This design was run with modified .lib files in place of the original ASAP7 PDK's. Gate delays, capacitances and power were changed (see the excerpt below), so these are not the results of the original ASAP7. The PDK's .lef, .gds and wire RC files are unchanged.

File: src/rtl/p2s_pkg.sv
// Shared types and helpers for the p2s_shift_ctrl parallel-to-serial driver.
package p2s_pkg;

    typedef enum logic [1:0] {
        IDLE  = 2'd0,
        SHIFT = 2'd1,
        LATCH = 2'd2
    } state_t;

    localparam int DEFAULT_WIDTH = 8;
    localparam int DEFAULT_DIV   = 4;

    // Counter width for a count of n values, never narrower than one bit.
    function automatic int cnt_width(input int n);
        return (n <= 2) ? 1 : $clog2(n);
    endfunction

endpackage

File: src/rtl/p2s_bit_timer.sv
// Bit-period timer: divides clk by DIV while run is high and produces the
// serial clock plus a one-cycle end-of-bit strobe.
module p2s_bit_timer
    import p2s_pkg::*;
#(
    parameter int DIV = DEFAULT_DIV
) (
    input  logic clk,
    input  logic rst_n,
    input  logic run,
    output logic sclk,
    output logic bit_end
);

    localparam int DW = cnt_width(DIV);
    localparam logic [DW-1:0] LAST = DW'(DIV - 1);
    localparam logic [DW-1:0] HALF = DW'(DIV / 2);

    logic [DW-1:0] div_cnt;

    // Held at zero outside SHIFT so every word starts on a fresh bit period.
    always_ff @(posedge clk or negedge rst_n) begin
        if (!rst_n) begin
            div_cnt <= '0;
        end else if (!run || div_cnt == LAST) begin
            div_cnt <= '0;
        end else begin
            div_cnt <= div_cnt + DW'(1);
        end
    end

    assign bit_end = run && (div_cnt == LAST);
    assign sclk    = run && (div_cnt >= HALF);

endmodule

File: src/rtl/p2s_shift_ctrl.sv
// Parallel-to-serial shift controller with handshake, generated sclk and latch.
// Optional 16-bit latch-pulse counter on port frame_cnt when P2S_FRAME_CNT_EN is defined.
module p2s_shift_ctrl
    import p2s_pkg::*;
#(
    parameter int   WIDTH      = DEFAULT_WIDTH,
    parameter int   DIV        = DEFAULT_DIV,
    parameter int   MSB_FIRST  = 1,
    parameter logic IDLE_LEVEL = 1'b0
) (
    input  logic             clk,
    input  logic             rst_n,
    input  logic             in_valid,
    output logic             in_ready,
    input  logic [WIDTH-1:0] in_data,
    input  logic             s_in,
    output logic [WIDTH-1:0] q,
    output logic             sout,
    output logic             sclk,
    output logic             latch,
    output logic             busy
`ifdef P2S_FRAME_CNT_EN
    ,
    output logic [15:0]      frame_cnt
`endif
);

    localparam int BW = cnt_width(WIDTH);
    localparam logic [BW-1:0] LAST_BIT = BW'(WIDTH - 1);

    if (DIV < 2 || (DIV % 2) != 0) begin : g_bad_div
        $error("p2s_shift_ctrl: DIV must be even and >= 2");
    end
    if (WIDTH < 2) begin : g_bad_width
        $error("p2s_shift_ctrl: WIDTH must be >= 2");
    end

    state_t          state;
    state_t          next_state;
    logic [BW-1:0]   bit_cnt;
    logic            bit_end;
    logic            accept;
    logic [WIDTH-1:0] q_shifted;

    p2s_bit_timer #(
        .DIV(DIV)
    ) u_timer (
        .clk    (clk),
        .rst_n  (rst_n),
        .run    (state == SHIFT),
        .sclk   (sclk),
        .bit_end(bit_end)
    );

    assign accept    = in_valid && (state == IDLE);
    assign q_shifted = (MSB_FIRST != 0) ? {q[WIDTH-2:0], s_in} : {s_in, q[WIDTH-1:1]};

    always_comb begin
        next_state = state;
        case (state)
            IDLE:    if (accept) next_state = SHIFT;
            SHIFT:   if (bit_end && bit_cnt == LAST_BIT) next_state = LATCH;
            LATCH:   next_state = IDLE;
            default: next_state = IDLE;
        endcase
    end

    always_ff @(posedge clk or negedge rst_n) begin
        if (!rst_n) begin
            state <= IDLE;
        end else begin
            state <= next_state;
        end
    end

    // bit_cnt clears on the last bit so it never has to hold WIDTH.
    always_ff @(posedge clk or negedge rst_n) begin
        if (!rst_n) begin
            q       <= '0;
            bit_cnt <= '0;
        end else if (accept) begin
            q       <= in_data;
            bit_cnt <= '0;
        end else if (state == SHIFT && bit_end) begin
            q       <= q_shifted;
            bit_cnt <= (bit_cnt == LAST_BIT) ? '0 : bit_cnt + BW'(1);
        end
    end

    assign in_ready = (state == IDLE);
    assign busy     = (state != IDLE);
    assign latch    = (state == LATCH);
    assign sout     = (state == SHIFT) ? ((MSB_FIRST != 0) ? q[WIDTH-1] : q[0]) : IDLE_LEVEL;

`ifdef P2S_FRAME_CNT_EN
    logic [15:0] frame_q;

    always_ff @(posedge clk or negedge rst_n) begin
        if (!rst_n) begin
            frame_q <= '0;
        end else if (state == LATCH) begin
            frame_q <= frame_q + 16'd1;
        end
    end

    assign frame_cnt = frame_q;
`endif

endmodule
File: config.mk
export PLATFORM = asap7
export DESIGN_NAME = p2s_shift_ctrl
export DESIGN_NICKNAME = d
export VERILOG_FILES = /design/src/rtl/p2s_pkg.sv /design/src/rtl/p2s_bit_timer.sv /design/src/rtl/p2s_shift_ctrl.sv
export SDC_FILE = /design/constraint.sdc
export NUM_CORES = 1
export LEC_CHECK = 0
export BUFFER_PORTS_ARGS = -buffer_cell BUFx2_ASAP7_75t_R
export CAP_MARGIN = 5
export CORE_MARGIN = 0.75
export CORE_UTILIZATION = 54
export CORNER = TC
export CTS_BUF_LIST = BUFx2_ASAP7_75t_R
export DETAILED_ROUTE_END_ITERATION = 10
export PLACE_DENSITY = 0.9
export SLEW_MARGIN = 15
export SYNTH_ARGS = -nofsm -noshare
export SYNTH_HDL_FRONTEND = slang
export SYNTH_SLANG_ARGS = --single-unit
export TC_NLDM_LIB_FILES = /design/modified/asap7sc7p5t_AO_RVT_TT_nldm_211120.lib /design/modified/asap7sc7p5t_INVBUF_RVT_TT_nldm_220122.lib /design/modified/asap7sc7p5t_OA_RVT_TT_nldm_211120.lib /design/modified/asap7sc7p5t_SIMPLE_RVT_TT_nldm_211120.lib /design/modified/asap7sc7p5t_SEQ_RVT_TT_nldm_220123.lib
export TNS_END_PERCENT = 100
File: constraint.sdc
# times in ps, capacitances in fF
create_clock -name clk -period 235 [get_ports clk]
set_input_delay 11.75 -clock clk [delete_from_list [all_inputs] [get_ports clk]]
set_output_delay 11.75 -clock clk [all_outputs]
set_load 1 [all_outputs]
File: asap7_excerpts/config.mk
# From asap7/config.mk (excerpt)
# The design's config.mk overrides what is set with ?=.
export DONT_USE_CELLS          = *x1p*_ASAP7* *xp*_ASAP7*
export DONT_USE_CELLS          += SDF* ICG*
export MIN_ROUTING_LAYER       ?= M2
export MIN_CLK_ROUTING_LAYER   ?= M4
export MAX_ROUTING_LAYER       ?= M7
File: asap7_excerpts/tech.lef
# From asap7/lef/asap7_tech_1x_201209.lef (excerpt)
LAYER M2
  TYPE ROUTING ;
  DIRECTION HORIZONTAL ;
  WIDTH 0.018 ;
  PITCH 0.045 0.036 ;
END M2
LAYER M3
  TYPE ROUTING ;
  DIRECTION VERTICAL ;
  PITCH 0.036 ;
  WIDTH 0.018 ;
END M3
LAYER M4
  TYPE ROUTING ;
  DIRECTION HORIZONTAL ;
  PITCH 0.048 ;
  WIDTH 0.024 ;
END M4
LAYER M5
  TYPE ROUTING ;
  DIRECTION VERTICAL ;
  PITCH 0.048 ;
  WIDTH 0.024 ;
END M5
LAYER M6
  TYPE ROUTING ;
  DIRECTION HORIZONTAL ;
  PITCH 0.064 ;
  WIDTH 0.032 ;
END M6
LAYER M7
  TYPE ROUTING ;
  DIRECTION VERTICAL ;
  PITCH 0.064 ;
  WIDTH 0.032 ;
  TYPE ROUTING ;
  DIRECTION VERTICAL ;
END M7
# From asap7/lef/asap7sc7p5t_28_R_1x_220121a.lef (excerpt)
SITE asap7sc7p5t
  CLASS CORE ;
  SIZE 0.054 BY 0.270 ;
END asap7sc7p5t
File: asap7_excerpts/setRC.tcl
# From asap7/setRC.tcl (excerpt)
# Resistance in kohm and capacitance in fF, per um of wire. Final timing uses extracted values instead.
set_layer_rc -layer M2 -resistance 4.62311E-02 -capacitance 1.84542E-01
set_layer_rc -layer M3 -resistance 3.63251E-02 -capacitance 1.53955E-01
set_layer_rc -layer M4 -resistance 2.03083E-02 -capacitance 1.89434E-01
set_layer_rc -layer M5 -resistance 1.93005E-02 -capacitance 1.71593E-01
set_layer_rc -layer M6 -resistance 1.18619E-02 -capacitance 1.76146E-01
set_layer_rc -layer M7 -resistance 1.25311E-02 -capacitance 1.47030E-01
set_wire_rc -signal -resistance 3.23151E-02 -capacitance 1.73323E-01
set_wire_rc -clock -resistance 5.13971E-02 -capacitance 1.44549E-01
File: asap7_excerpts/modified/cells.lib
/* modified .lib (not the original values) */
/* Excerpt of the modified library that the flow read. It holds, for a selection of cell families,
   the type with the most instances after synthesis (run 1). Some cells of the worst setup path
   after synthesis (run 1) are included. Delay tables are given for some arcs of that path, cut to
   the rows and columns near its slews and loads. Of an arc's conditions, only those that set its
   delay on the path are kept. Further tables are examples, with their first few index points only.
   All files have the units and conditions of the first. Everything else is left out. */
/* /design/modified/asap7sc7p5t_AO_RVT_TT_nldm_211120.lib (modified) */
library (asap7sc7p5t_AO_RVT_TT_nldm_211120) {
  delay_model : table_lookup;
  capacitive_load_unit (1,ff);
  leakage_power_unit : "1pW";
  time_unit : "1ps";
  voltage_unit : "1V";
  nom_voltage : 0.7;
  lu_table_template (delay_template_7x7_x1) {
    variable_1 : input_net_transition;
    variable_2 : total_output_net_capacitance;
  }
  power_lut_template (power_template_7x7_x1) {
    variable_1 : input_transition_time;
    variable_2 : total_output_net_capacitance;
  }
  cell (AO21x1_ASAP7_75t_R) {
    area : 0.08748;
    pin (Y) {
      direction : output;
      function : "(A1 * A2) + (B)";
      timing () {
        related_pin : "B";
        timing_sense : positive_unate;
        timing_type : combinational;
        when : "(!A1 * A2)";
        cell_rise (delay_template_7x7_x1) {
          index_1 ("10, 20, 40");
          index_2 ("0.72, 1.44, 2.88");
          values ( \
            "14.2734, 17.1169, 22.501", \
            "17.0044, 19.8565, 25.2515", \
            "20.8192, 23.7166, 29.1697" \
          );
        }
      }
    }
    pin (A1) {
      direction : input;
      capacitance : 0.544905;
    }
    pin (A2) {
      direction : input;
      capacitance : 0.55862;
    }
    pin (B) {
      direction : input;
      capacitance : 0.559322;
    }
  }
  cell (AO221x2_ASAP7_75t_R) {
    area : 0.16038;
    leakage_power () {
      value : 206.858;
    }
    pin (Y) {
      direction : output;
      function : "(A1 * A2) + (B1 * B2) + (C)";
      internal_power () {
        related_pin : "C";
        when : "(!A1 * !A2 * !B1 * !B2)";
        rise_power (power_template_7x7_x1) {
          index_1 ("5, 10");
          index_2 ("1.44, 2.88, 5.76");
          values ( \
            "0.114173, 0.119291, 0.12475", \
            "0.112801, 0.117648, 0.12326" \
          );
        }
      }
    }
    pin (A1) {
      direction : input;
      capacitance : 0.461923;
    }
    pin (A2) {
      direction : input;
      capacitance : 0.428391;
    }
    pin (B1) {
      direction : input;
      capacitance : 0.507208;
    }
    pin (B2) {
      direction : input;
      capacitance : 0.475022;
    }
    pin (C) {
      direction : input;
      capacitance : 0.471657;
    }
  }
}
/* /design/modified/asap7sc7p5t_INVBUF_RVT_TT_nldm_220122.lib (modified) */
library (asap7sc7p5t_INVBUF_RVT_TT_nldm_211120) {
  lu_table_template (delay_template_7x7_x1) {
    variable_1 : input_net_transition;
    variable_2 : total_output_net_capacitance;
  }
  cell (BUFx12f_ASAP7_75t_R) {
    area : 0.26244;
    leakage_power () {
      value : 761.247;
    }
    pin (Y) {
      direction : output;
      function : "A";
      timing () {
        related_pin : "A";
        timing_sense : positive_unate;
        timing_type : combinational;
        cell_fall (delay_template_7x7_x1) {
          index_1 ("10, 20, 40");
          index_2 ("5.76, 11.52");
          values ( \
            "14.8595, 16.8004", \
            "17.7304, 19.6642", \
            "22.6228, 24.6204" \
          );
        }
      }
    }
    pin (A) {
      direction : input;
      capacitance : 3.0926;
    }
  }
  cell (INVx1_ASAP7_75t_R) {
    area : 0.04374;
    leakage_power () {
      value : 62.9253;
    }
    pin (Y) {
      direction : output;
      function : "!A";
      timing () {
        related_pin : "A";
        timing_sense : negative_unate;
        timing_type : combinational;
        cell_rise (delay_template_7x7_x1) {
          index_1 ("5, 10");
          index_2 ("0.72, 1.44, 2.88");
          values ( \
            "4.48965, 6.39681, 10.1241", \
            "5.65458, 7.55034, 11.2534" \
          );
        }
      }
    }
    pin (A) {
      direction : input;
      capacitance : 0.681921;
    }
  }
}
/* /design/modified/asap7sc7p5t_OA_RVT_TT_nldm_211120.lib (modified) */
library (asap7sc7p5t_OA_RVT_TT_nldm_211120) {
  lu_table_template (delay_template_7x7_x1) {
    variable_1 : input_net_transition;
    variable_2 : total_output_net_capacitance;
  }
  cell (OA21x2_ASAP7_75t_R) {
    area : 0.10206;
    pin (Y) {
      direction : output;
      function : "(A1 * B) + (A2 * B)";
      timing () {
        related_pin : "A2";
        timing_sense : positive_unate;
        timing_type : combinational;
        cell_rise (delay_template_7x7_x1) {
          index_1 ("5, 10");
          index_2 ("1.44, 2.88");
          values ( \
            "19.6692, 23.1948", \
            "21.0805, 24.6074" \
          );
        }
      }
    }
    pin (A1) {
      direction : input;
      capacitance : 0.52695;
    }
    pin (A2) {
      direction : input;
      capacitance : 0.555646;
    }
    pin (B) {
      direction : input;
      capacitance : 0.544021;
    }
  }
  cell (OA31x2_ASAP7_75t_R) {
    area : 0.2187;
    pin (Y) {
      direction : output;
      function : "(A1 * B1) + (A2 * B1) + (A3 * B1)";
      timing () {
        related_pin : "B1";
        timing_sense : positive_unate;
        timing_type : combinational;
        when : "(A1 * !A2 * !A3)";
        cell_rise (delay_template_7x7_x1) {
          index_1 ("10, 20");
          index_2 ("2.88, 5.76");
          values ( \
            "31.9584, 38.4519", \
            "34.2341, 40.7183" \
          );
        }
      }
    }
    pin (A1) {
      direction : input;
      capacitance : 0.837668;
    }
    pin (A2) {
      direction : input;
      capacitance : 0.842001;
    }
    pin (A3) {
      direction : input;
      capacitance : 1.01046;
    }
    pin (B1) {
      direction : input;
      capacitance : 0.47671;
    }
  }
  cell (OAI21x1_ASAP7_75t_R) {
    area : 0.11664;
    leakage_power () {
      value : 86.8527;
    }
    pin (Y) {
      direction : output;
      function : "(!A1 * !A2) + (!B)";
    }
    pin (A1) {
      direction : input;
      capacitance : 1.05678;
    }
    pin (A2) {
      direction : input;
      capacitance : 0.904872;
    }
    pin (B) {
      direction : input;
      capacitance : 1.18816;
    }
  }
}
/* /design/modified/asap7sc7p5t_SIMPLE_RVT_TT_nldm_211120.lib (modified) */
library (asap7sc7p5t_SIMPLE_RVT_TT_nldm_211120) {
  lu_table_template (delay_template_7x7_x1) {
    variable_1 : input_net_transition;
    variable_2 : total_output_net_capacitance;
  }
  power_lut_template (power_template_7x7_x1) {
    variable_1 : input_transition_time;
    variable_2 : total_output_net_capacitance;
  }
  cell (AND2x2_ASAP7_75t_R) {
    area : 0.08748;
    leakage_power () {
      value : 155.777;
    }
    pin (Y) {
      direction : output;
      function : "(A * B)";
      timing () {
        related_pin : "A";
        timing_sense : positive_unate;
        timing_type : combinational;
        cell_rise (delay_template_7x7_x1) {
          index_1 ("5, 10");
          index_2 ("1.44, 2.88");
          values ( \
            "12.5578, 14.8735", \
            "13.3406, 15.6493" \
          );
        }
      }
      internal_power () {
        related_pin : "B";
        rise_power (power_template_7x7_x1) {
          index_1 ("5, 10");
          index_2 ("1.44, 2.88");
          values ( \
            "0.154085, 0.161061", \
            "0.151109, 0.158008" \
          );
        }
      }
    }
    pin (A) {
      direction : input;
      capacitance : 0.700823;
    }
    pin (B) {
      direction : input;
      capacitance : 0.763167;
    }
  }
  cell (NAND3x2_ASAP7_75t_R) {
    area : 0.2916;
    leakage_power () {
      value : 163.78;
    }
    pin (Y) {
      direction : output;
      function : "(!A) + (!B) + (!C)";
      timing () {
        related_pin : "A";
        timing_sense : negative_unate;
        timing_type : combinational;
        cell_rise (delay_template_7x7_x1) {
          index_1 ("5, 10, 20");
          index_2 ("1.44, 2.88");
          values ( \
            "7.80866, 10.3039", \
            "9.11469, 11.6201", \
            "11.7517, 14.3476" \
          );
        }
      }
    }
    pin (A) {
      direction : input;
      capacitance : 2.85535;
    }
    pin (B) {
      direction : input;
      capacitance : 2.79112;
    }
    pin (C) {
      direction : input;
      capacitance : 2.57544;
    }
  }
  cell (NOR3x1_ASAP7_75t_R) {
    area : 0.16038;
    leakage_power () {
      value : 124.602;
    }
    pin (Y) {
      direction : output;
      function : "(!A * !B * !C)";
      timing () {
        related_pin : "A";
        timing_sense : negative_unate;
        timing_type : combinational;
        cell_rise (delay_template_7x7_x1) {
          index_1 ("5, 10");
          index_2 ("0.72, 1.44, 2.88");
          values ( \
            "7.05578, 9.35635, 13.8251", \
            "8.09278, 10.4571, 14.8927" \
          );
        }
      }
    }
    pin (A) {
      direction : input;
      capacitance : 1.73691;
    }
    pin (B) {
      direction : input;
      capacitance : 1.68724;
    }
    pin (C) {
      direction : input;
      capacitance : 1.63046;
    }
  }
  cell (OR3x1_ASAP7_75t_R) {
    area : 0.08748;
    leakage_power () {
      value : 80.0171;
    }
    pin (Y) {
      direction : output;
      function : "(A) + (B) + (C)";
      timing () {
        related_pin : "A";
        timing_sense : positive_unate;
        timing_type : combinational;
        cell_rise (delay_template_7x7_x1) {
          index_1 ("5, 10, 20");
          index_2 ("0.72, 1.44, 2.88");
          values ( \
            "7.58368, 9.32805, 12.643", \
            "8.53883, 10.2799, 13.6001", \
            "10.1776, 11.9229, 15.2467" \
          );
        }
      }
    }
    pin (A) {
      direction : input;
      capacitance : 0.751216;
    }
    pin (B) {
      direction : input;
      capacitance : 0.702389;
    }
    pin (C) {
      direction : input;
      capacitance : 0.702752;
    }
  }
  cell (TIEHIx1_ASAP7_75t_R) {
    area : 0.04374;
    leakage_power () {
      value : 0.68393;
    }
    pin (H) {
      direction : output;
      function : "1";
    }
  }
  cell (XOR2x2_ASAP7_75t_R) {
    area : 0.16038;
    leakage_power () {
      value : 201.008;
    }
    pin (Y) {
      direction : output;
      function : "(A * !B) + (!A * B)";
      timing () {
        related_pin : "A";
        timing_sense : positive_unate;
        timing_type : combinational;
        when : "!B";
        cell_rise (delay_template_7x7_x1) {
          index_1 ("5, 10, 20");
          index_2 ("1.44, 2.88");
          values ( \
            "19.4857, 22.7904", \
            "20.5062, 23.8086", \
            "22.3982, 25.6853" \
          );
        }
      }
    }
    pin (A) {
      direction : input;
      capacitance : 1.04975;
    }
    pin (B) {
      direction : input;
      capacitance : 1.10812;
    }
  }
}
/* /design/modified/asap7sc7p5t_SEQ_RVT_TT_nldm_220123.lib (modified) */
library (asap7sc7p5t_SEQ_RVT_TT_nldm_220123) {
  lu_table_template (delay_template_7x7) {
    variable_1 : input_net_transition;
    variable_2 : total_output_net_capacitance;
  }
  power_lut_template (passive_power_template_7x1) {
    variable_1 : input_transition_time;
  }
  cell (DFFASRHQNx1_ASAP7_75t_R) {
    area : 0.37908;
    leakage_power () {
      value : 389.549;
    }
    pin (QN) {
      direction : output;
      function : "IQN";
      timing () {
        related_pin : "CLK";
        timing_sense : non_unate;
        timing_type : rising_edge;
        cell_fall (delay_template_7x7) {
          index_1 ("5, 10");
          index_2 ("2.88, 5.76, 11.52");
          values ( \
            "62.511, 75.0001, 95.1018", \
            "64.1192, 76.6083, 96.7144" \
          );
        }
      }
    }
    pin (CLK) {
      direction : input;
      capacitance : 0.509189;
      internal_power () {
        when : "(!D * !RESETN * !SETN * !QN)";
        rise_power (passive_power_template_7x1) {
          index_1 ("5, 10");
          values ( \
            "0.232302, 0.229774" \
          );
        }
      }
    }
    pin (D) {
      direction : input;
      capacitance : 0.617847;
    }
    pin (RESETN) {
      direction : input;
      capacitance : 0.813769;
    }
    pin (SETN) {
      direction : input;
      capacitance : 1.1874;
    }
    ff (IQN,IQNN) {
      clear : "!SETN";
      clocked_on : "CLK";
      next_state : "!D";
      preset : "!RESETN";
    }
  }
}
Results with the modified .lib:
The excerpt's cells in the synthesized netlist (run 1).
Cells by type: DFFASRHQNx1 (count 15, area of all instances 5.686 um^2); INVx1 (count 13, area of all instances 0.569 um^2); AND2x2 (count 10, area of all instances 0.875 um^2); AO221x2 (count 6, area of all instances 0.962 um^2); AO21x1 (count 4, area of all instances 0.350 um^2); OR3x1 (count 3, area of all instances 0.262 um^2); OAI21x1 (count 2, area of all instances 0.233 um^2); OA21x2 (count 2, area of all instances 0.204 um^2); NAND3x2 (count 1, area of all instances 0.292 um^2); BUFx12f (count 1, area of all instances 0.262 um^2); OA31x2 (count 1, area of all instances 0.219 um^2); NOR3x1 (count 1, area of all instances 0.160 um^2); XOR2x2 (count 1, area of all instances 0.160 um^2); TIEHIx1 (count 1, area of all instances 0.044 um^2); types not in the excerpt (10) (count 15, area of all instances 1.473 um^2); all cells (count 76, area of all instances 11.751 um^2).

Slew, load and delay along the worst setup path after synthesis (run 1). OpenSTA, ideal clock, no wires.

Kind: register to register. Launch clock arrival: 0.0 ps.

Arcs: DFFASRHQNx1 (pins CLK to QN, edges rise to fall, input transition 0.0 ps, output load 3.09 fF, cell delay 61.8 ps); BUFx12f (pins A to Y, edges fall to fall, input transition 36.7 ps, output load 11.14 fF, cell delay 23.7 ps); NAND3x2 (pins A to Y, edges fall to rise, input transition 10.6 ps, output load 1.41 fF, cell delay 9.2 ps); OA31x2 (pins B1 to Y, edges rise to rise, input transition 14.9 ps, output load 4.92 fF, cell delay 37.7 ps); AO21x1 (pins B to Y, edges rise to rise, input transition 27.1 ps, output load 0.55 fF, cell delay 17.7 ps); OA21x2 (pins A2 to Y, edges rise to rise, input transition 9.4 ps, output load 0.62 fF, cell delay 18.9 ps).

Arrival time: 168.9 ps. Required time: 217.5 ps. Path slack: 48.5 ps.

Results with the modified .lib:
==> impl_results.md, run 1 <==
* Status: finished, final reports clean
* Register area at 5.69 µm²
* CTS tree: built
* Die width at 6.16 µm
* Drt total wl at 237 µm
* Yosys cell types at 24
* Ys flop type: DFFASRHQNx1
* Ys async rst share at 100%
* CP Launch Type: flop
* # rows at 17
* Root Driver: BUFx2
* Flop pwr share at 35.6%
* Vias in the first global route at 899
* CTS Sinks at 15
* Clock skew at 3.27 ps
* F_max at 4500 MHz
* Nets at 134
* Yosys top cell area share at 48.4%
* Total power at 382 µW
* Mapped Cells at 76
* GPL Wtd Cong at 0.477
* Pin count of the biggest net entering global routing at 16
* Worst EP arrival at 211 ps
* Port Buffers at 24
* Detailed Place HPWL at 182 µm
* CP Cell Sequence: BUFx3 -> INVx1 -> AND3x1 -> BUFx2
* Avg Inst Size Synth at 0.155 µm²
* DRC Markers at 0
* Initial Util at 55.1%
* Most frequent cell after synthesis: DFFASRHQNx1
* Synthesis warning total at 1
* Hold path depth at 3
* Max cap viols at 0
* Crit. End Element: primary output
* I/O pin count at 25
* Routed Antenna Nets at 0
* Clock share of power at 10.0%
* Setup bufs post-CTS at 0
* DR pass1 iterations at 2
* Die H at 6.16 µm
* Yosys top cell by area: DFFASRHQNx1
* Slowest stage cell, crit path: DFFASRHQNx1
* Least-Margin Pin Slew at 89.5 ps
* Maximum fanout along the worst path at 7
* Via count at 903
* Ratio of cells with drive above 1 in the final layout at 49.6%
* Routed wire per std cell at 1.53 µm
* Final Setup Violations at 0
* Int Pwr at 218 µW
* RSZ-0062 raised after global routing: no
* Clk slew on worst S/H paths at 24 ps
* Setup ws final at 12.6 ps
* Die area at 38.0 µm²
* Min Tclk post-route at 222 ps
* Logic pwr share at 54.4%
* CTS Buf Count at 3
* Required @ worst endpoint at 223 ps
* H-Tree Depth at 1
* Core Footprint at 21.3 µm²
* Final Util at 72.0%
* Layout area overhead at 30.7%
* Worst-skew pair later-pin latency at 37 ps
* CP peak stage delay at 92 ps
* Power Density at 24900 mW/mm²
* Ant. Diodes at 0
* Syn Std Cell Area at 11.8 µm²
* DR vias/cell at 5.83
* Register area share after synthesis at 48.4%
* Maximum VDD drop at 7.23 mV
* Grt ovf at 0
* Slew Viols, Final at 0
* Multi-input logic area at 4.91 µm²
* Gr usage total at 8.57%
* Slew margin rel. at 72.0%
* Ranking of synthesized cells by area: DFFASRHQNx1 (48%), AO221x2 (8.2%), AND2x2 (7.4%), INVx1 (4.8%), AND3x1 (3.7%)
* Placement Setup Slack at 28.4 ps
* # fillers at 123
* Critical path class: reg -> out
* Clock Path Buffers at 2
* Initial drt markers at 12
* P_leak at 0.0109 µW
* Net Sw Frac at 43.1%
* Hold Fails Final Rpt at 0
* Hold crit path type: in -> reg
* Global-route wire length before repair at 384 µm
* #FFs+latches synth at 15
* Synth cell count leaders: DFFASRHQNx1 (15), INVx1 (13), AND2x2 (10)
* Worst Reg-to-Reg Cells at 4
* Fin crit share at 94.7%
* Setup TNS Final at 0 ps
* Switching power at 165 µW
[power groups by stage]
stage | sequential [µW] | combinational [µW] | clock (µW)
after floorplan | 129 | 171 | 0
after global placement | 136 | 201 | 0
after CTS | 136 | 208 | 38.7
after global routing | 139 | 220 | 41.3
after detailed placement | 138 | 206 | 0
final | 136 | 208 | 38.3
[per-stage QoR]
stage,area (µm²),std cells,hold slack (ps)
2_1_floorplan,12.4,90,-7.93
3_3_place_gp,14.8,147,18.1
3_5_place_dp,14.8,147,18.4
4_1_cts,15.3,154,0.899
5_1_grt,15.4,155,2.78
6_report,15.4,155,4.65
[flip-flops by register name, indices dropped and copies added (netlist names)]
register and cells:
bit_cnt 3, u_timer.div_cnt 2, state 2, q 8
[cells in the final DEF (no fill, tap or decap)]
cell	instances
AO21x1	4
OR2x2	2
BUFx2	31
OR4x1	1
INVx2	1
XOR2x2	1
OA31x2	1
AO32x1	1
DFFASRHQNx1	15
NAND2x2	1
OA211x2	1
AND2x2	10
AO221x2	6
OA21x2	2
OAI21x1	2
NAND3x2	1
OR3x1	3
BUFx3	2
AO21x2	1
TIEHIx1	15
NOR3x1	1
INVx1	14
AND3x1	5
[layout make-up]
cell class                 instances  share of cell area [%]
sequential                        15                    37.0
tap                               34                    6.46
tie                               15                    4.27
timing repair buffer              30                    14.4
inverter                          14                    4.08
clock buffer                       3                    1.42
multi-input combinational         43                    32.0
clock inverter                     1                   0.285
[worst max-delay path: cells and delay by family (launching register included)]
kind	cells	cell delay (ps)
flip-flops	1	92
buffers and inverters	3	63
AND/OR/NAND/NOR	1	18
[cells by family after synthesis]
group,synth area share (%)
AO/OA/AOI/OAI,19.6
XOR/XNOR,1.36
buffers and inverters,9.43
flip-flops,48.4
other,0.372
AND/OR/NAND/NOR,20.8
[timing repair]
item	4_1_cts	5_1_grt
endpoints found under the hold margin	15	1
hold buffers	3	1
gates resized for setup	0	0
[worst paths after layout]
path / end / slack [ps] / startpoint
worst min-delay path: q[4]$_DFFE_PN0P_ / 5 / in_data[4]
max in group asynchronous: u_timer.div_cnt[1]$_DFF_PN0_ / 203 / rst_n
worst max-delay path: sout / 13 / state[0]$_DFFE_PN0P_
worst max register to register: bit_cnt[2]$_DFFE_PN0P_ / 23 / state[0]$_DFFE_PN0P_
min in group asynchronous: q[5]$_DFFE_PN0P_ / 12 / rst_n
worst min register to register: state[1]$_DFFE_PN0P_ / 63 / bit_cnt[2]$_DFFE_PN0P_
[layer usage]
layer	share of wire (%)	global-route usage, %	wire, µm
M4	8.9	2.62	21
M5	5.9	4.21	14
M7	0	0	0
M3	54	18.9	129
M2	30	16.1	72
M6	0	0	0
(Power assumes the default switching activity.)
==> run 2: changes to the inputs <==
- CELL_PAD_IN_SITES_DETAIL_PLACEMENT: default -> 1
- CELL_PAD_IN_SITES_GLOBAL_PLACEMENT: default -> 1
- CORE_UTILIZATION: 54 -> 43
Results with the modified .lib:
==> run 2 against run 1 <==
- flip-flop and latch count unchanged
- worst setup slack better by 13 ps
- sequential share of layout area decreased by 0.31 points
- maximum frequency up 6.3%
- global-route usage shrank 1.1 points
- clock-buffer cell count unchanged
==> impl_results.md, run 2 (same netlist as run 1, synthesis figures left out) <==
* Hold crit path type: in -> reg (unchanged)
* Hold Fails Final Rpt at 0 (unchanged)
* Detailed Place HPWL at 188 µm (was 182 µm)
* Uppermost layer routed: M5 (unchanged)
* Root Driver: BUFx2 (unchanged)
* P_leak at 0.0110 µW (was 0.0109 µW)
* Via count at 890 (was 903)
* Pin count of the biggest net entering global routing at 16 (unchanged)
* Biggest register: q (unchanged)
* Core Footprint at 26.6 µm² (was 21.3 µm²)
* Critical R2R Capture: bit_cnt[2]$_DFFE_PN0P_ (unchanged)
* Die H at 6.73 µm (was 6.16 µm)
* H-Tree Depth at 1 (unchanged)
* # rows at 19 (was 17)
* Placement Setup Slack at 29.0 ps (was 28.4 ps)
* Slew margin rel. at 74.4% (was 72.0%)
* I/O pin count at 25 (unchanged)
* Status: finished, final reports clean (unchanged)
* GPL Wtd Cong at 0.461 (was 0.477)
* Cell area after layout at 15.5 µm² (was 15.4 µm²)
* CP peak stage delay at 89 ps (was 92 ps)
* Setup bufs post-CTS at 0 (unchanged)
* Routed length on M3 at 127 µm (was 129 µm)
* M2 Wirelength at 85 µm (was 72 µm)
* CTS tree: built (unchanged)
* Ratio of cells with drive above 1 in the final layout at 50.4% (was 49.6%)
* Max cap viols at 0 (unchanged)
* Least-Margin Pin Slew at 82.0 ps (was 89.5 ps)
* Min Tclk post-route at 209 ps (was 222 ps)
* CP Launch Point: state[1]$_DFFE_PN0P_ (was state[0]$_DFFE_PN0P_)
* Drt total wl at 249 µm (was 237 µm)
* Die area at 45.3 µm² (was 38.0 µm²)
* Port Buffers at 24 (unchanged)
* Worst EP arrival at 233 ps (was 211 ps)
* Most common cell after layout, fill and taps aside: BUFx2 (unchanged)
* CTS Buf Count at 3 (unchanged)
* Vias in the first global route at 889 (was 899)
* Largest regs: q x8, bit_cnt x3 (unchanged)
* Worst R2R Start: state[1]$_DFFE_PN0P_ (was state[0]$_DFFE_PN0P_)
* End of the critical path: bit_cnt[2]$_DFFE_PN0P_ (was sout)
* RSZ-0062 raised after global routing: no (unchanged)
* Clock Path Buffers at 2 (unchanged)
* R2r setup slk at 26 ps (was 23 ps)
* Fin crit share at 89.1% (was 94.7%)
* Power Density at 24700 mW/mm² (was 24900 mW/mm²)
* Initial drt markers at 26 (was 12)
* Initial Util at 44.2% (was 55.1%)
* Global-route wire length before repair at 405 µm (was 384 µm)
* DRC Markers at 0 (unchanged)
* Grt ovf at 0 (unchanged)
* Setup TNS Final at 0 ps (unchanged)
* Routed wl M4 at 21 µm (unchanged)
* Max reg flops at 8 (unchanged)
* Clock skew at 3.14 ps (was 3.27 ps)
* Ant. Diodes at 0 (unchanged)
* CTS Sinks at 15 (unchanged)
* Layout area overhead at 31.8% (was 30.7%)
* Crit. End Element: flop (was primary output)
* CP Launch Type: flop (unchanged)
* Final Setup Violations at 0 (unchanged)
* Critical path class: reg -> reg (was reg -> out)
* Routed Antenna Nets at 0 (unchanged)
* Maximum fanout along the worst path at 9 (was 7)
* Routed wire per std cell at 1.57 µm (was 1.53 µm)
* DR vias/cell at 5.60 (was 5.83)
* Slowest stage cell, crit path: DFFASRHQNx1 (unchanged)
* Die width at 6.73 µm (was 6.16 µm)
* Worst-skew pair later-pin latency at 37 ps (about the same)
* Clk slew on worst S/H paths at 24 ps (about the same)
* DR pass1 iterations at 3 (was 2)
* Required @ worst endpoint at 259 ps (was 223 ps)
* Maximum VDD drop at 9.53 mV (was 7.23 mV)
* F_max at 4780 MHz (was 4500 MHz)
* CP Cell Sequence: NAND3x2 -> OA31x2 -> AO21x1 -> OA21x2 (was BUFx3 -> INVx1 -> AND3x1 -> BUFx2)
* Nets at 134 (unchanged)
* Setup ws final at 25.7 ps (was 12.6 ps)
* Commonest cells after routing, fill and taps aside: BUFx2 (31), DFFASRHQNx1 (15), TIEHIx1 (15) (unchanged)
* Gr usage total at 7.49% (was 8.57%)
* Worst Reg-to-Reg Cells at 4 (unchanged)
* Dpl cell area at 14.9 µm² (was 14.8 µm²)
* Slew Viols, Final at 0 (unchanged)
[run 2: cell types whose count changed in the layout (fill, tap and decap cells not counted)]
cell,before,now
INVx1,14,13
INVx2,1,2
[run 2: critical path: cells and delay by family (launching register included)]
| kind | cells | cell delay, ps |
|---|---|---|
| DFF | 1 | 89 |
| AOI/OAI and AO/OA | 3 | 81 |
| and+or+nand+nor | 1 | 25 |
[run 2: metal layers]
layer  vias to the layer above  GRT usage, %
M1                         329             -
M4                          17          2.54
M7                           -             0
M2                         495          14.6
M5                           0          3.75
M6                           0             0
M3                          49          15.8
[run 2: worst min-delay path by stage]
stage                from                     end  slack [ps]  depth (start not counted)
2_1_floorplan       rst_n  bit_cnt[0]$_DFFE_PN0P_          -8                          0
3_3_place_gp        rst_n        q[6]$_DFFE_PN0P_          18                          1
3_5_place_dp        rst_n        q[5]$_DFFE_PN0P_          19                          1
4_1_cts        in_data[6]        q[6]$_DFFE_PN0P_           3                          3
5_1_grt        in_data[1]        q[1]$_DFFE_PN0P_           2                          3
6_report       in_data[6]        q[6]$_DFFE_PN0P_           4                          3
[run 2: stage by stage]
| step | util, % | hold WS (ps) | total power (µW) | std cells |
|---|---|---|---|---|
| detailed placement | 56.1 | 19.1 | 344 | 151 |
| CTS | 58.2 | 2.87 | 385 | 159 |
| finish | 58.2 | 4.02 | 383 | 159 |
| floorplan | - | -7.93 | 300 | 90 |
| global placement | 56.1 | 18.4 | 339 | 151 |
| global route | 58.2 | 2.38 | 401 | 159 |
[run 2: final cells by class]
type	instances	area, µm²
fill	192	11.1
timing repair buffer	30	2.22
tie	15	0.656
clock buffer	3	0.219
inverter	14	0.627
sequential	15	5.69
multi-input combinational	43	4.91
clock inverter	1	0.0583
tap	38	1.11
[run 2: report_power, final]
part | total, µW | switching, µW | internal, µW
sequential | 129 | 22.2 | 107
clock | 39.6 | 27.0 | 12.6
combinational | 214 | 116 | 98.2
[run 2: what timing repair did]
action | CTS | global route
endpoints found under the hold margin | 16 | 0
resized for setup | 0 | 0
hold buffers | 4 | 0
==> run 3: changes to the inputs <==
- CORE_UTILIZATION: 43 -> 39
- GPL_ROUTABILITY_DRIVEN: default -> 0
- PLACE_DENSITY: 0.9 -> 0.87
- clock period: 235 -> 175 ps (I/O delays scaled with it)
Results with the modified .lib:
==> run 3 against run 2 <==
- the flow now finishes with violations (negative setup slack)
- combinational power rose by 79%
- via count grew 14%
- clock skew is 0.42 ps higher
- sequential power increased by 34%
- cell area up 17%
- non-clock buffer count grew 20
- first-iteration DRC count down 3.8%
- worst setup slack worse by 43 ps
- critical endpoint is now sclk
==> impl_results.md, run 3 (same netlist as run 1, synthesis figures left out) <==
* Global-route wire length before repair at 475 µm (was 405 µm)
* Root Driver: BUFx2 (unchanged)
* Clock skew at 3.56 ps (was 3.14 ps)
* Most common cell after layout, fill and taps aside: BUFx2 (unchanged)
* DR vias/cell at 5.55 (was 5.60)
* CP Launch Type: flop (unchanged)
* RSZ-0062 raised after global routing: yes (was no)
* M3 Use GR at 16.2% (was 15.8%)
* Critical R2R Capture: bit_cnt[2]$_DFFE_PN0P_ (unchanged)
* Grt ovf at 0 (unchanged)
* Switching power at 263 µW (was 165 µW)
* Dpl cell area at 15.8 µm² (was 14.9 µm²)
* WHS Endpoint: q[0]$_DFFE_PN0P_ (was q[6]$_DFFE_PN0P_)
* Initial drt markers at 25 (was 26)
* Max reg flops at 8 (unchanged)
* Worst R2R Start: state[0]$_DFFE_PN0P_ (was state[1]$_DFFE_PN0P_)
* Cell area after layout at 18.2 µm² (was 15.5 µm²)
* Gr usage total at 7.67% (was 7.49%)
* Final Setup Violations at 16 (was 0)
* CTS tree: built (unchanged)
* Ant. Diodes at 0 (unchanged)
* F_max at 5190 MHz
* Final Util at 61.6% (was 58.2%)
* Via count at 1016 (was 890)
* Drt total wl at 313 µm (was 249 µm)
* Nets at 156 (was 134)
* DR pass1 iterations at 3 (unchanged)
* Maximum fanout along the worst path at 4 (was 9)
* Hold Fails Final Rpt at 0 (unchanged)
* Max cap viols at 0 (unchanged)
* Worst Reg-to-Reg Cells at 5 (was 4)
* Routed Antenna Nets at 0 (unchanged)
* Routed wire per std cell at 1.71 µm (was 1.57 µm)
* DRC Markers at 0 (unchanged)
* Clock Path Buffers at 2 (unchanged)
* Setup ws final at -17.6 ps (was 25.7 ps)
* P_leak at 0.0151 µW (was 0.0110 µW)
* Fin crit share at 110%
* Biggest register: q (unchanged)
* Hold path depth at 3 (unchanged)
* # fillers at 231 (was 192)
* Clk slew on worst S/H paths at 27 ps (was 24 ps)
* Commonest cells after routing, fill and taps aside: BUFx2 (34), DFFASRHQNx1 (15), TIEHIx1 (15) (was BUFx2 (31), DFFASRHQNx1 (15), TIEHIx1 (15))
* Failing checks: negative setup slack
* Flop pwr share at 28.3% (was 33.7%)
* Hold crit path type: in -> reg (unchanged)
* Power Density at 33700 mW/mm² (was 24700 mW/mm²)
* Hold_sp: s_in (was in_data[6])
* Worst-skew pair later-pin latency at 39 ps (was 37 ps)
* Slew margin rel. at 81.0% (was 74.4%)
* Least-Margin Pin Slew at 60.9 ps (was 82.0 ps)
* CTS Buf Count at 3 (unchanged)
* H-Tree Depth at 1 (unchanged)
* M2 Use GR at 15.6% (was 14.6%)
* Ratio of cells with drive above 1 in the final layout at 60.1% (was 50.4%)
* I/O pin count at 25 (unchanged)
* Required @ worst endpoint at 166 ps (was 259 ps)
* Critical path class: reg -> out (was reg -> reg)
* Layout area overhead at 54.5% (was 31.8%)
* Worst EP arrival at 184 ps (was 233 ps)
* Core Footprint at 29.5 µm² (was 26.6 µm²)
* Slew Viols, Final at 0 (unchanged)
* Vias in the first global route at 1033 (was 889)
* Min Tclk post-route at 193 ps
* R2r setup slk at -16 ps (was 26 ps)
* Detailed Place HPWL at 191 µm (was 188 µm)
* Port Buffers at 24 (unchanged)
* Die H at 6.99 µm (was 6.73 µm)
* Maximum VDD drop at 13.2 mV (was 9.53 mV)
* Crit. End Element: primary output (was flop)
* Clock share of power at 9.2% (was 10.3%)
* Net Sw Frac at 43.1% (was 43.2%)
* # rows at 20 (was 19)
* Int Pwr at 348 µW (was 218 µW)
* Pin count of the biggest net entering global routing at 16 (unchanged)
* CTS Sinks at 15 (unchanged)
* Largest regs: q x8, bit_cnt x3 (unchanged)
* Die area at 48.8 µm² (was 45.3 µm²)
* M4 GRT Util at 2.21% (was 2.54%)
* Die width at 6.99 µm (was 6.73 µm)
* Initial Util at 39.9% (was 44.2%)
* Status: finished, violations left (was finished, final reports clean)
* Logic pwr share at 62.5% (was 56.0%)
* Busiest grt layer: M3 (unchanged)
[run 3: cell count changes in the layout (fill, tap and decap cells not counted)]
cell    delta
BUFx6f     +5
OA31x2     +1
AND3x2     +1
BUFx2      +3
AND3x1     -1
INVx1      -1
OR3x2      +1
BUFx3     +12
INVx4      +2
OR3x1      -1
NOR3x2     +1
INVx2      -1
[run 3: power groups by stage]
stage | combinational (µW) | sequential, µW | clock [µW]
after floorplan | 229 | 172 | 0
after global routing | 401 | 176 | 60.6
after global placement | 309 | 172 | 0
after detailed placement | 315 | 174 | 0
final | 382 | 173 | 56.2
after CTS | 364 | 171 | 55.7
[run 3: worst max-delay path by stage]
stage / cells after the start / endpoint / slack [ps] / from
floorplan: 5 / bit_cnt[2]$_DFFE_PN0P_ / -7 / state[0]$_DFFE_PN0P_
global placement: 5 / bit_cnt[2]$_DFFE_PN0P_ / -12 / state[1]$_DFFE_PN0P_
detailed placement: 5 / bit_cnt[2]$_DFFE_PN0P_ / -17 / state[0]$_DFFE_PN0P_
CTS: 6 / bit_cnt[1]$_DFFE_PN0P_ / -13 / state[1]$_DFFE_PN0P_
global route: 5 / sclk / -22 / state[0]$_DFFE_PN0P_
finish: 5 / sclk / -18 / state[0]$_DFFE_PN0P_
[run 3: metal layers]
| metal | vias to the layer above | share of wire, % | wire length [µm] |
|---|---|---|---|
| M7 | - | 0 | 0 |
| M6 | 0 | 0 | 0 |
| M5 | 0 | 5.1 | 16 |
| M4 | 20 | 7.3 | 23 |
| M3 | 44 | 53 | 167 |
| M2 | 575 | 34 | 106 |
| M1 | 377 | - | - |
[run 3: timing repair]
item	in CTS	in global routing
resized for setup	14	1
endpoints found under the hold margin	21	1
pin swaps	4	6
hold buffers	9	1
setup endpoints to repair	17	17
setup buffers	4	3
gates cloned	1	1
[run 3: worst max-delay path: stages (launching register included)]
cell,delay [ps]
DFFASRHQNx1,69
BUFx6f,24
BUFx6f,16
INVx4,6
AND3x1,15
BUFx3,13
[run 3: area by class of cell]
cell class	count	area, µm²	area share (%)
clock buffers	3	0.219	1.20
clock inverters	1	0.0583	0.321
inverters	14	0.700	3.86
multi-input cells	45	5.45	30.0
flip-flops and latches	15	5.69	31.3
well taps	40	1.17	6.43
tie cells	15	0.656	3.61
repair buffers	50	4.21	23.2
[run 3: through the flow]
step	setup TNS (ps)	cells	hold slack (ps)	setup slack (ps)	total power, µW
3_3_place_gp	-76.1	161	15.6	-11.7	481
2_1_floorplan	-7.32	90	-10.9	-7.32	400
5_1_grt	-233	183	-0.857	-21.7	639
6_report	-164	183	0.323	-17.6	611
3_5_place_dp	-129	161	15.9	-16.6	489
4_1_cts	-118	179	0.0878	-13.0	591
